[config.mk]
export PLATFORM = ihp-sg13g2
export DESIGN_NAME = demux_dispatcher
export DESIGN_NICKNAME = d
export VERILOG_FILES = /design/src/rtl/demux_dispatcher.sv
export SDC_FILE = /design/constraint.sdc
export NUM_CORES = 1
export LEC_CHECK = 0
export BUFFER_PORTS_ARGS = -buffer_cell sg13g2_buf_2
export CAP_MARGIN = 30
export CORE_MARGIN = 20
export CORE_UTILIZATION = 45
export CTS_CLUSTER_SIZE = 4
export DETAILED_ROUTE_END_ITERATION = 7
export PLACE_DENSITY_LB_ADDON = 0.3
export SLEW_MARGIN = 20
export SYNTH_ARGS = -nofsm -noshare
export SYNTH_HDL_FRONTEND = slang
export SYNTH_SLANG_ARGS = --single-unit
[constraint.sdc]
create_clock -name clk -period 3.5 [get_ports clk]
set_clock_uncertainty 0.2 [all_clocks]
set_input_delay 0.525 -clock clk [delete_from_list [all_inputs] [get_ports clk]]
set_output_delay 0.525 -clock clk [all_outputs]
set_load 0.02 [all_outputs]
[src/rtl/demux_dispatcher.sv]
// demux_dispatcher: feeds single bytes from a valid/ready producer into an 8-way demux, addressed or broadcast 0..7.
// Latency: one cycle from accept to ch_valid; one cycle per broadcast channel when acks are already high.
// Backpressure: in_ready is low for the whole delivery; optional per-channel timeout under DEMUX_DISPATCH_TIMEOUT_EN.
module demux_dispatcher #(
  parameter int TIMEOUT_CYCLES = 15
) (
  input  logic       clk,
  input  logic       reset,
  input  logic       in_valid,
  output logic       in_ready,
  input  logic [7:0] in_data,
  input  logic [2:0] in_dest,
  input  logic       in_bcast,
  output logic [7:0] dm_data,
  output logic [2:0] dm_sel,
  output logic [7:0] ch_valid,
  input  logic [7:0] ch_ack,
  output logic       busy,
  output logic       err,
  output logic [7:0] drop_count
);

  typedef enum logic {IDLE, SEND} state_t;

  state_t     state, state_nx;
  logic [7:0] hold, hold_nx;
  logic [2:0] cur, cur_nx;
  logic       bcast, bcast_nx;
  logic [7:0] dm_data_nx;
  logic [2:0] dm_sel_nx;
  logic [7:0] ch_valid_nx;
  logic [2:0] first_sel;
  logic       ack_cur;
  logic       timeout;
  logic       done;

  assign in_ready  = (state == IDLE);
  assign first_sel = in_bcast ? 3'd0 : in_dest;
  assign ack_cur   = ch_ack[cur];
  assign done      = (state == SEND) && (ack_cur || timeout);

`ifdef DEMUX_DISPATCH_TIMEOUT_EN
  logic [7:0] tcnt;

  // A timeout is only taken when no ack is present on that edge, so an ack always wins.
  assign timeout = (state == SEND) && !ack_cur && (tcnt == 8'(TIMEOUT_CYCLES - 1));

  // Per-channel wait counter, error pulse and saturating drop counter.
  always_ff @(posedge clk or posedge reset) begin
    if (reset) begin
      tcnt       <= 8'd0;
      err        <= 1'b0;
      drop_count <= 8'd0;
    end else begin
      err <= timeout;
      if (timeout && drop_count != 8'hFF)
        drop_count <= drop_count + 8'd1;
      if (state == IDLE || done)
        tcnt <= 8'd0;
      else
        tcnt <= tcnt + 8'd1;
    end
  end
`else
  assign timeout    = 1'b0;
  assign err        = 1'b0;
  assign drop_count = 8'd0;
`endif

  // State register and registered demux-facing outputs.
  always_ff @(posedge clk or posedge reset) begin
    if (reset) begin
      state    <= IDLE;
      hold     <= 8'd0;
      cur      <= 3'd0;
      bcast    <= 1'b0;
      dm_data  <= 8'd0;
      dm_sel   <= 3'd0;
      ch_valid <= 8'd0;
      busy     <= 1'b0;
    end else begin
      state    <= state_nx;
      hold     <= hold_nx;
      cur      <= cur_nx;
      bcast    <= bcast_nx;
      dm_data  <= dm_data_nx;
      dm_sel   <= dm_sel_nx;
      ch_valid <= ch_valid_nx;
      busy     <= (state_nx == SEND);
    end
  end

  // Next-state logic: accept in IDLE, then step through channels until the last ack or timeout.
  always_comb begin
    state_nx    = state;
    hold_nx     = hold;
    cur_nx      = cur;
    bcast_nx    = bcast;
    dm_data_nx  = dm_data;
    dm_sel_nx   = dm_sel;
    ch_valid_nx = ch_valid;
    case (state)
      IDLE: begin
        dm_data_nx  = 8'd0;
        dm_sel_nx   = 3'd0;
        ch_valid_nx = 8'd0;
        if (in_valid) begin
          hold_nx     = in_data;
          cur_nx      = first_sel;
          bcast_nx    = in_bcast;
          dm_data_nx  = in_data;
          dm_sel_nx   = first_sel;
          ch_valid_nx = 8'b1 << first_sel;
          state_nx    = SEND;
        end
      end
      SEND: begin
        dm_data_nx = hold;
        if (done) begin
          if (bcast && cur != 3'd7) begin
            // Next broadcast channel follows with no idle gap; cur never wraps.
            cur_nx      = cur + 3'd1;
            dm_sel_nx   = cur + 3'd1;
            ch_valid_nx = 8'b1 << (cur + 3'd1);
          end else begin
            state_nx    = IDLE;
            dm_data_nx  = 8'd0;
            dm_sel_nx   = 3'd0;
            ch_valid_nx = 8'd0;
          end
        end
      end
      default: state_nx = IDLE;
    endcase
  end

endmodule

== Word level (Yosys, flattened, before mapping) ==
Cells that the tools add are included.
Widths: inputs -> output; s select.

* Logic and storage cells: 43
* Register bits: 32
* Bits of input ports: 23

* Bitwise gates (word level): 1
* Eq/ne operators: 4
* Reductions and logical operators: 4
* $add $sub $neg: 1
* Muxes and demuxes: 23
* Shift operators: 2
* Magnitude comparators: 1

{| class="wikitable"
|+ Operator list
! operator !! number
|-
| $mux 8 || 6
|-
| $pmux 8 s2 || 2
|-
| $mux 3 || 7
|-
| $shl 1x3->8 const A || 2
|-
| $pmux 3 s2 || 2
|-
| $lt 3x4->1 const B || 1
|-
| $mux 1 || 4
|-
| $ne 2x1->1 const B || 2
|-
| $add 3x1->3 const B || 1
|-
| $bmux 1 s3 || 1
|-
| $ne 3x3->1 const B || 1
|-
| $reduce_and 3->1 || 1
|-
| $logic_and 1x1->1 || 2
|-
| $ne 2x2->1 const B || 1
|-
| $pmux 1 s2 || 1
|-
| $reduce_and 2->1 || 1
|-
| $not 1->1 || 1
|}

== Longest topological paths before layout ==
Gate-level depths: netlist of run 1.

* Word-level depth: 5
* Gate-level depth with buffers: 8

== Worst setup path before layout of run 1 ==
No wires, ideal clock.

* Kind: input -> register
* Start: input port ch_ack[4]
* End: register ch_valid[1]
* Library setup time: 123 ps
* Data required time: 3177 ps
* Arrival time: 1221 ps
* Slack: 1955 ps
* Cell stages on the path: 7
* Cell sequence: mux2_1 -> mux4_1 -> nand2b_1 -> buf_4 -> buf_8 -> nor2_2 -> a21oi_1

* Word-level cells in the longest chain between the ends: 4

{| class="wikitable"
|+ Ends and longest elaborated chain
! item !! line !! RTL
|-
| start: declaration || 17 || <nowiki>input logic [7:0] ch_ack,</nowiki>
|-
| $bmux 1 s3 || 39 || <nowiki>assign ack_cur = ch_ack[cur];</nowiki>
|-
| $mux 1 (implied by the code) || 39 ||
|-
| $logic_and 1x1->1 || 40 || <nowiki>assign done = (state == SEND) && (ack_cur || timeout);</nowiki>
|-
| $ne 2x1->1 (no line) || -- ||
|-
| end signal: assignment || 88 || <nowiki>ch_valid <= ch_valid_nx;</nowiki>
|-
| end: declaration || 16 || <nowiki>output logic [7:0] ch_valid,</nowiki>
|}

Every way passes these cells. The select of a mux whose other input is x is not followed.
A chain may end at the register's enable or synchronous reset.

== Final worst setup path of run 1 ==
* Start: input port ch_ack[6]
* End: register ch_valid[1]

The elaborated chain is that of the path after synthesis.

==> metrics.csv, run 1 <==
metric,value,unit
yosysUniqueCellTypes,28,
worstPathArrival,1.66,ns
power_density,418.3,nW/um2
endpoint,ch_valid[1],
stdcell_count,218,
rsz0062_at_grt,false,
r2r-start,cur[1],
status,"complete, no violations",
ios,53,
reg2reg_slack,1.76,ns
cts_tree,done,
fin_crit_sh,50.71,%
antenna_found_initial,0,
drt_pass1_iterations,4,
portBuffers,43,
metal4_wirelength,177,um
setup_viol,0,
hp-class,flop to flop,
multi_input_area,1116,um2
power_frac_comb,32.9,%
ant_nets,0,
ys_warn_count,1,
worst_pin_slew,0.2651,ns
seqPwrFrac,54.7,%
initialDrtViolationCount,125,
min_period,1.775,ns
clkSinkCount,32,
required,3.38,ns
place.gp.congestion,0.5242,
grt_overflow,0,
internal-power,1.021,mW
drt-metal2-wl,3150,um
final-seq-area,1568,um2
vias_per_cell,6.069,
r2r_end,ch_valid[1],
cts_made_buffers,9,
routed_wl,5802,um
h-tree-depth,3,
final_nets,243,
clkTransAtPathRegs,0.04,ns
dieWidth,120.3,um
drive_gt1_share,25.23,%
crit_start,ch_ack[6],
max_freq,0.5635,GHz
grt_pass1_vias,1359,
critPathMaxStageDelay,0.27,ns
wl_metal3,2474,um
leakagePower,182.2,nW
power_switching,403.4,uW
start_util,47.93,%
dieHeight,120.3,um
maxSlewHeadroom,89.43,%
coreArea,6060,um2
p_sw_share,28.32,%
cts_setup_buffers,0,
vdd_ir_drop_max,3046,uV
avgSynthCellArea,17.82,um2
antenna-diode-count,0,
dp.final_hpwl,4597,um
r2r_cells,6,
cts-hold-fix-buffers,0,
drv_cap,0,
grt_pass1_wl,9122,um
synth-seq-cells,32,
drcViolationCount,0,
fillCellCount,337,
num_tap_cells,0,
hold_viol_final,0,
seq_area_frac_synth,53.97,%
pwr-share-clk,12.3,%
die-area,14480,um2
cts_resized,0,
dp.cells,209,
syn_to_final_growth,17.24,%
row_count,20,
cts_buffer_depth,2,
drv_slew,0,
grt_use_total,5.997,%
clkLatencyLatePin,0.22,ns
worst_setup_path_end_kind,flop,
crit_fanout,8,
min_from,ch_valid[0],
cp-start-kind,input port,
wl_per_cell,26.61,um
cp_slowest_cell,mux4_1,
tns,0,ns
routed-via-count,1323,
grt_max_degree,9,
drv_fanout,0,
path_class,input port to flop,
syn-cell-area,2905,um2
cts_root_buf,buf_4,
dr.max_layer_used,Metal4,
crit_chain,buf_2 -> mux2_1 -> mux4_1 -> nand2b_1 -> buf_1 -> buf_1 -> a21oi_1,
synthCells,163,
cpMostUsedCell,buf_1,
cells by family (layout without fill, tap and decap cells):
logic type / after synthesis / count (layout) / share of synthesized area [%]
AND/OR/NAND/NOR: 51 / 51 / 15.55
AO/OA/AOI/OAI: 44 / 44 / 16.67
flip-flops: 32 / 32 / 53.97
buffers and inverters: 26 / 73 / 7.371
multiplexers: 8 / 8 / 5.684
other: 1 / 9 / 0.2499
XOR/XNOR: 1 / 1 / 0.4997
flip-flops by register name, indices dropped and copies added, names as in the netlist:
register  flops
bcast         1
ch_valid      8
cur           3
dm_data       8
dm_sel        3
hold          8
state         1
placed cells by master, fill, tap and decap left out, drive strengths merged, types with 2 or more instances in the layout:
| cell type | netlist | final |
|---|---|---|
| inv | 9 | 9 |
| buf | 17 | 64 |
| nor2b | 4 | 4 |
| and2 | 13 | 13 |
| a21o | 17 | 17 |
| nor3 | 7 | 7 |
| tielo | 1 | 9 |
| o21ai | 6 | 6 |
| nand2 | 6 | 6 |
| a22oi | 7 | 7 |
| nor2 | 12 | 12 |
| nand2b | 2 | 2 |
| dfrbpq | 32 | 32 |
| nor4 | 2 | 2 |
| mux2 | 7 | 7 |
| nand3b | 2 | 2 |
| a21oi | 13 | 13 |
worst min path at each step:
stage / end / slack (ns) / cells after the start
after floorplan: dm_data[0] / 0.09 / 1
after global placement: ch_valid[5] / 0.09 / 2
after detailed placement: ch_valid[6] / 0.09 / 2
after CTS: ch_valid[0] / 0.10 / 2
after global routing: hold[3] / 0.12 / 1
final: ch_valid[0] / 0.10 / 2
per-layer routing:
metal | global-route usage, % | vias to the layer above
Metal3 | 8.664 | 34
Metal5 | 0 | -
Metal1 | - | 681
Metal2 | 16.31 | 608
Metal4 | 0 | 0
metrics by stage:
stage | power [mW] | worst slack [ns] | utilization [%] | hold slack, ns | cell area (um2)
final | 1.425 | 1.725 | 56.20 | 0.1024 | 3406
after global routing | 1.509 | 1.661 | 56.20 | 0.1248 | 3406
after CTS | 1.437 | 1.743 | 56.20 | 0.1048 | 3406
after detailed placement | 1.256 | 1.511 | 54.04 | 0.09431 | 3275
after global placement | 1.241 | 1.577 | 54.04 | 0.09085 | 3275
after floorplan | 1.126 | 1.955 | - | 0.09091 | 2963
power by group through the flow:
| stage | Sequential (mW) | Clock (mW) | Combinational (mW) |
|---|---|---|---|
| 2_1_floorplan | 0.815 | 0 | 0.311 |
| 3_3_place_gp | 0.782 | 0 | 0.458 |
| 3_5_place_dp | 0.785 | 0 | 0.470 |
| 4_1_cts | 0.781 | 0.181 | 0.474 |
| 5_1_grt | 0.793 | 0.200 | 0.516 |
| 6_report | 0.780 | 0.176 | 0.469 |
cells in the mapped netlist:
cell	number	share of area (%)
a21o_1	17	7.4
a21oi_1	12	3.7
a21oi_2	1	0.50
a221oi_1	1	0.50
a22oi_1	7	2.6
and2_1	13	4.1
buf_1	13	3.2
buf_2	1	0.31
buf_4	1	0.50
buf_8	2	1.6
dfrbpq_1	32	54
inv_1	9	1.7
mux2_1	7	4.4
mux4_1	1	1.3
nand2_1	6	1.5
nand2b_1	2	0.62
nand3_1	1	0.31
nand3b_1	2	0.87
nor2_1	10	2.5
nor2_2	2	0.75
nor2b_1	4	1.2
nor3_1	7	2.2
nor4_1	2	0.75
o21ai_1	6	1.9
or2_1	1	0.31
or3_1	1	0.44
tielo	1	0.25
xnor2_1	1	0.50
cell type report:
| class | instances | area share, % |
|---|---|---|
| sequential | 32 | 46.03 |
| timing repair buffer | 55 | 14.01 |
| clock buffer | 9 | 3.836 |
| tie | 9 | 1.918 |
| multi-input combinational | 104 | 32.76 |
| inverter | 9 | 1.438 |
worst max-delay path: cells and delay by family:
family                 cells  cell delay (ns)
muxes                      2             0.40
buffers and inverters      3             0.39
and+or+nand+nor            1             0.24
AOI/OAI and AO/OA          1             0.10
Note: power is estimated with default switching activity, not from simulation.
==> inputs of run 2 (changes only) <==
==> constraint.sdc (replaced) <==
create_clock -name clk -period 1.7 [get_ports clk]
set_clock_uncertainty 0.2 [all_clocks]
set_input_delay 0.255 -clock clk [delete_from_list [all_inputs] [get_ports clk]]
set_output_delay 0.255 -clock clk [all_outputs]
set_load 0.02 [all_outputs]
==> metrics.csv, run 2 (synthesis gave the netlist of run 1 again) <==
metric,value,unit,change
critPathMaxStageDelay,0.26,ns,about the same
dp.final_hpwl,4673,um,+1.7%
cpMostUsedCell,buf_1,,
tns,0,ns,unchanged
grt_pass1_vias,1431,,+5.3%
drcViolationCount,0,,unchanged
fillCellCount,330,,-2.1%
setup_viol,0,,unchanged
required,1.60,ns,-1.78 ns
cts_tree,done,,
r2r_end,dm_data[2],,
dieWidth,120.3,um,unchanged
seqPwrFrac,54.6,%,about the same
p_sw_share,28.20,%,-0.12 points
r2r-start,cur[1],,
cts_buffer_depth,2,,unchanged
place.gp.congestion,0.5238,,about the same
routed-via-count,1298,,-1.9%
drt_pass1_iterations,4,,unchanged
vdd_ir_drop_max,6894,uV,+130%
ant_nets,0,,unchanged
hold_viol_final,0,,unchanged
hold_end,hold[3],,
drv_cap,0,,unchanged
grt_use_total,5.889,%,-0.11 points
dp_worst_setup_slack,0.1584,ns,-1.352 ns
cp-start-kind,flop,,
pwr-share-clk,12.3,%,about the same
path_delay_family,multiplexers,,
h-tree-depth,3,,unchanged
syn_to_final_growth,18.18,%,
die-area,14480,um2,unchanged
r2r_cells,6,,unchanged
holdWs,0.07278,ns,-0.02963 ns
cts_made_buffers,9,,unchanged
crit_chain,mux2_1 -> mux4_1 -> buf_1 -> a21oi_2 -> buf_1 -> a21o_1,,
row_count,20,,unchanged
power_frac_comb,33.1,%,+0.2 points
reg.largest.list,"ch_valid x8, dm_data x8, hold x8",,
initialDrtViolationCount,76,,-39%
wl_per_cell,26.40,um,-0.81%
rsz0062_at_grt,false,,
clkTransAtPathRegs,0.04,ns,about the same
clkLatencyLatePin,0.22,ns,about the same
cts_setup_buffers,0,,unchanged
path_class,flop to flop,,
ios,53,,unchanged
num_tap_cells,0,,unchanged
cp_slowest_cell,dfrbpq_1,,
internal-power,2.118,mW,+110%
min_period,1.528,ns,
grt_pass1_wl,9108,um,-0.15%
worst_slack,0.1721,ns,-1.553 ns
antenna-diode-count,0,,unchanged
power_switching,831.9,uW,+110%
worst_pin_slew,0.2509,ns,-0.01418 ns
final_nets,246,,+1.2%
hp-class,input port to flop,,
grt_overflow,0,,unchanged
max_freq,0.6545,GHz,
path_buf_inv,2,,-1
cp_num_cells,6,,-1
whs_path_depth,3,,+1
cts_root_buf,buf_4,,
layout.cells.most_common_list,"buf_2, dfrbpq_1, a21o_1",,
power_density,859.5,nW/um2,+110%
dieHeight,120.3,um,unchanged
antenna_found_initial,0,,unchanged
crit_fanout,8,,unchanged
worstPathArrival,1.42,ns,-0.24 ns
leakagePower,183.8,nW,+0.87%
maxSlewHeadroom,89.99,%,+0.57 points
vias_per_cell,5.873,,-3.2%
status,"complete, no violations",,
routed_wl,5834,um,+0.55%
final_common_cell,buf_2,,
start_util,47.93,%,unchanged
clkSinkCount,32,,unchanged
min_from,in_data[3],,
drv_fanout,0,,unchanged
coreArea,6060,um2,unchanged
reg2reg_slack,0.17,ns,-1.59 ns
worst_setup_path_end_kind,flop,,
grt_max_degree,9,,unchanged
fin_crit_sh,89.88,%,
drv_slew,0,,unchanged
portBuffers,43,,unchanged
drive_gt1_share,25.34,%,+0.11 points
run 2: cell types whose count changed in the layout (fill, tap and decap cells not counted):
| cell | change |
|---|---|
| buf_1 | +3 |
| nand2b_1 | -1 |
| nand2b_2 | +1 |
run 2: layout make-up:
class	count	area, um2	area share (%)
flip-flops and latches	32	1568	45.67
inverters	9	48.99	1.427
tie cells	9	65.32	1.903
clock buffers	9	130.6	3.806
repair buffers	58	499.0	14.53
multi-input cells	104	1121	32.66
run 2: per-stage QoR:
step	utilization [%]	instance area [um2]	std cells	total power, mW
final	56.65	3433	221	2.950
after CTS	56.56	3427	221	2.968
after global routing	56.65	3433	221	3.121
after floorplan	-	2963	171	2.318
after detailed placement	54.40	3297	212	2.601
after global placement	54.40	3297	212	2.570
run 2: worst max-delay path by stage:
stage,from,end,slack [ns]
after floorplan,cur[1],ch_valid[1],0.35
after global placement,ch_ack[6],ch_valid[5],0.24
after detailed placement,cur[1],ch_valid[5],0.16
after CTS,cur[1],ch_valid[0],0.13
after global routing,cur[1],ch_valid[0],0.08
final,cur[1],dm_data[2],0.17
run 2: worst reg2reg max path: cells and delay by family (launching register included):
family,cells,stage delay (ns)
multiplexers,2,0.44
flip-flops,1,0.26
buffers and inverters,2,0.29
AO/OA/AOI/OAI,2,0.23
run 2: per-layer routing:
layer | share of wire [%] | routed length [um] | GRT usage [%] | vias up
Metal4 | 3.1 | 180 | 0 | 0
Metal5 | 0 | 0 | 0 | -
Metal1 | - | - | - | 685
Metal2 | 54 | 3142 | 15.14 | 590
Metal3 | 43 | 2511 | 9.166 | 23
run 2: power groups by stage:
stage                     Combinational [mW]  Clock, mW  Sequential [mW]
after floorplan                        0.640          0             1.68
after global placement                 0.957          0             1.61
after detailed placement               0.976          0             1.63
after CTS                              0.983      0.370             1.61
after global routing                    1.08      0.398             1.64
final                                  0.977      0.362             1.61
run 2: timing repair:
item                                    CTS  global route
endpoints found under the setup margin    0             1
endpoints found under the hold margin     0             0
resized for setup                         0             1
hold buffers                              0             0
==> inputs of run 3 (changes only) <==
--- a/config.mk
+++ b/config.mk
@@ -7,8 +7,9 @@
 export LEC_CHECK = 0
 export BUFFER_PORTS_ARGS = -buffer_cell sg13g2_buf_2
 export CAP_MARGIN = 30
+export CORE_ASPECT_RATIO = 0.7
 export CORE_MARGIN = 20
-export CORE_UTILIZATION = 45
+export CORE_UTILIZATION = 36
 export CTS_CLUSTER_SIZE = 4
 export DETAILED_ROUTE_END_ITERATION = 7
 export PLACE_DENSITY_LB_ADDON = 0.3
==> metrics.csv, run 3 (synthesis gave the netlist of run 1 again) <==
metric,value,unit,change
cts_setup_buffers,0,,unchanged
routed_wl,5859,um,+0.43%
reg.largest.list,"ch_valid x8, dm_data x8, hold x8",,
layout.cells.most_common_list,"buf_2, dfrbpq_1, a21o_1",,
multi_input_area,1116,um2,-0.49%
total_power,2.958,mW,+0.27%
final_common_cell,buf_2,,
grt_max_degree,9,,unchanged
cts_root_buf,buf_4,,
place_area,3313,um2,+0.50%
ant_nets,0,,unchanged
clkLatencyLatePin,0.22,ns,about the same
maxSlewHeadroom,90.05,%,about the same
hold_viol_final,0,,unchanged
rsz0062_at_grt,false,,
stdcell_count,222,,+0.45%
worst_setup_path_end_kind,flop,,
max_freq,0.6762,GHz,+3.3%
tns,0,ns,unchanged
die-area,16970,um2,+17%
min_period,1.479,ns,-0.04900 ns
hp-class,input port to flop,,
drcViolationCount,0,,unchanged
worstPathArrival,1.38,ns,-0.04 ns
dp.final_hpwl,4601,um,-1.5%
wl_per_cell,26.39,um,about the same
dieHeight,115.2,um,-4.3%
cts_made_buffers,9,,unchanged
power_density,859.1,nW/um2,about the same
routed-via-count,1319,,+1.6%
fin_crit_sh,87.00,%,-2.9 points
status,"complete, no violations",,
required,1.60,ns,about the same
portBuffers,43,,unchanged
grt_pass1_wl,9115,um,about the same
start_util,37.79,%,-10 points
leakagePower,281.8,nW,+53%
coreArea,7688,um2,+27%
path_class,flop to flop,,
h-tree-depth,3,,unchanged
cts_tree,done,,
initialDrtViolationCount,49,,-36%
cp-start-kind,flop,,
dp_worst_setup_slack,0.2105,ns,+0.05219 ns
clkTransAtPathRegs,0.04,ns,about the same
worst_slack,0.2211,ns,+0.04900 ns
antenna_found_initial,0,,unchanged
vias_per_cell,5.941,,+1.2%
clkSinkCount,32,,unchanged
cts_buffer_depth,2,,unchanged
crit_fanout,8,,unchanged
grt_pass1_vias,1408,,-1.6%
drive_gt1_share,25.68,%,+0.34 points
place.gp.congestion,0.5228,,-0.19%
drv_slew,0,,unchanged
dieWidth,147.4,um,+22%
antenna-diode-count,0,,unchanged
holdWs,0.06547,ns,-0.007303 ns
row_count,19,,-5.0%
ios,53,,unchanged
drv_fanout,0,,unchanged
syn_to_final_growth,18.55,%,
grt_use_total,5.096,%,-0.79 points
worst_pin_slew,0.2494,ns,-0.001465 ns
final-seq-area,1568,um2,unchanged
grt_overflow,0,,unchanged
fillCellCount,469,,+42%
drv_cap,0,,unchanged
num_tap_cells,0,,unchanged
final_nets,247,,+0.41%
fin_area,3444,um2,+0.32%
cts_resized,0,,unchanged
cts-hold-fix-buffers,0,,unchanged
setup_viol,0,,unchanged
vdd_ir_drop_max,10540,uV,+53%
dp.cells,213,,+0.47%
drt_pass1_iterations,4,,unchanged
fin_util,44.80,%,-12 points
-- run 3: final timing paths --
check / cells past startpoint / start / slack (ns) / endpoint
min reg2reg: 2 / ch_valid[1] / 0.10 / ch_valid[1]
min: 3 / in_data[5] / 0.07 / dm_data[5]
max in group asynchronous: 3 / reset / 0.84 / dm_data[0]
max reg2reg: 6 / cur[1] / 0.22 / dm_data[1]
max: 6 / cur[1] / 0.22 / dm_data[1]
min in group asynchronous: 2 / reset / 0.18 / ch_valid[7]
-- run 3: layer usage --
metal | up-vias | routed length [um] | GRT usage (%)
Metal1 | 691 | - | -
Metal2 | 616 | 2816 | 11.59
Metal3 | 12 | 2991 | 9.123
Metal4 | 0 | 50 | 0
Metal5 | - | 0 | 0
-- run 3: power breakdown --
part	internal, mW	switching, mW	total, mW
combinational	0.447	0.542	0.989
sequential	1.48	0.120	1.60
clock	0.193	0.173	0.366
total	2.12	0.835	2.96
-- run 3: layout make-up --
class / instances / area share [%]
clock buffer: 9 / 3.793
inverter: 9 / 1.423
multi-input combinational: 104 / 32.40
sequential: 32 / 45.52
tie: 9 / 1.897
timing repair buffer: 59 / 14.96
-- run 3: worst max-delay path: stages (launching register included) --
cell and delay, ns:
dfrbpq_1 0.24, mux2_1 0.20, mux4_1 0.20, buf_1 0.11
a21oi_2 0.08, buf_1 0.18, a21o_1 0.15
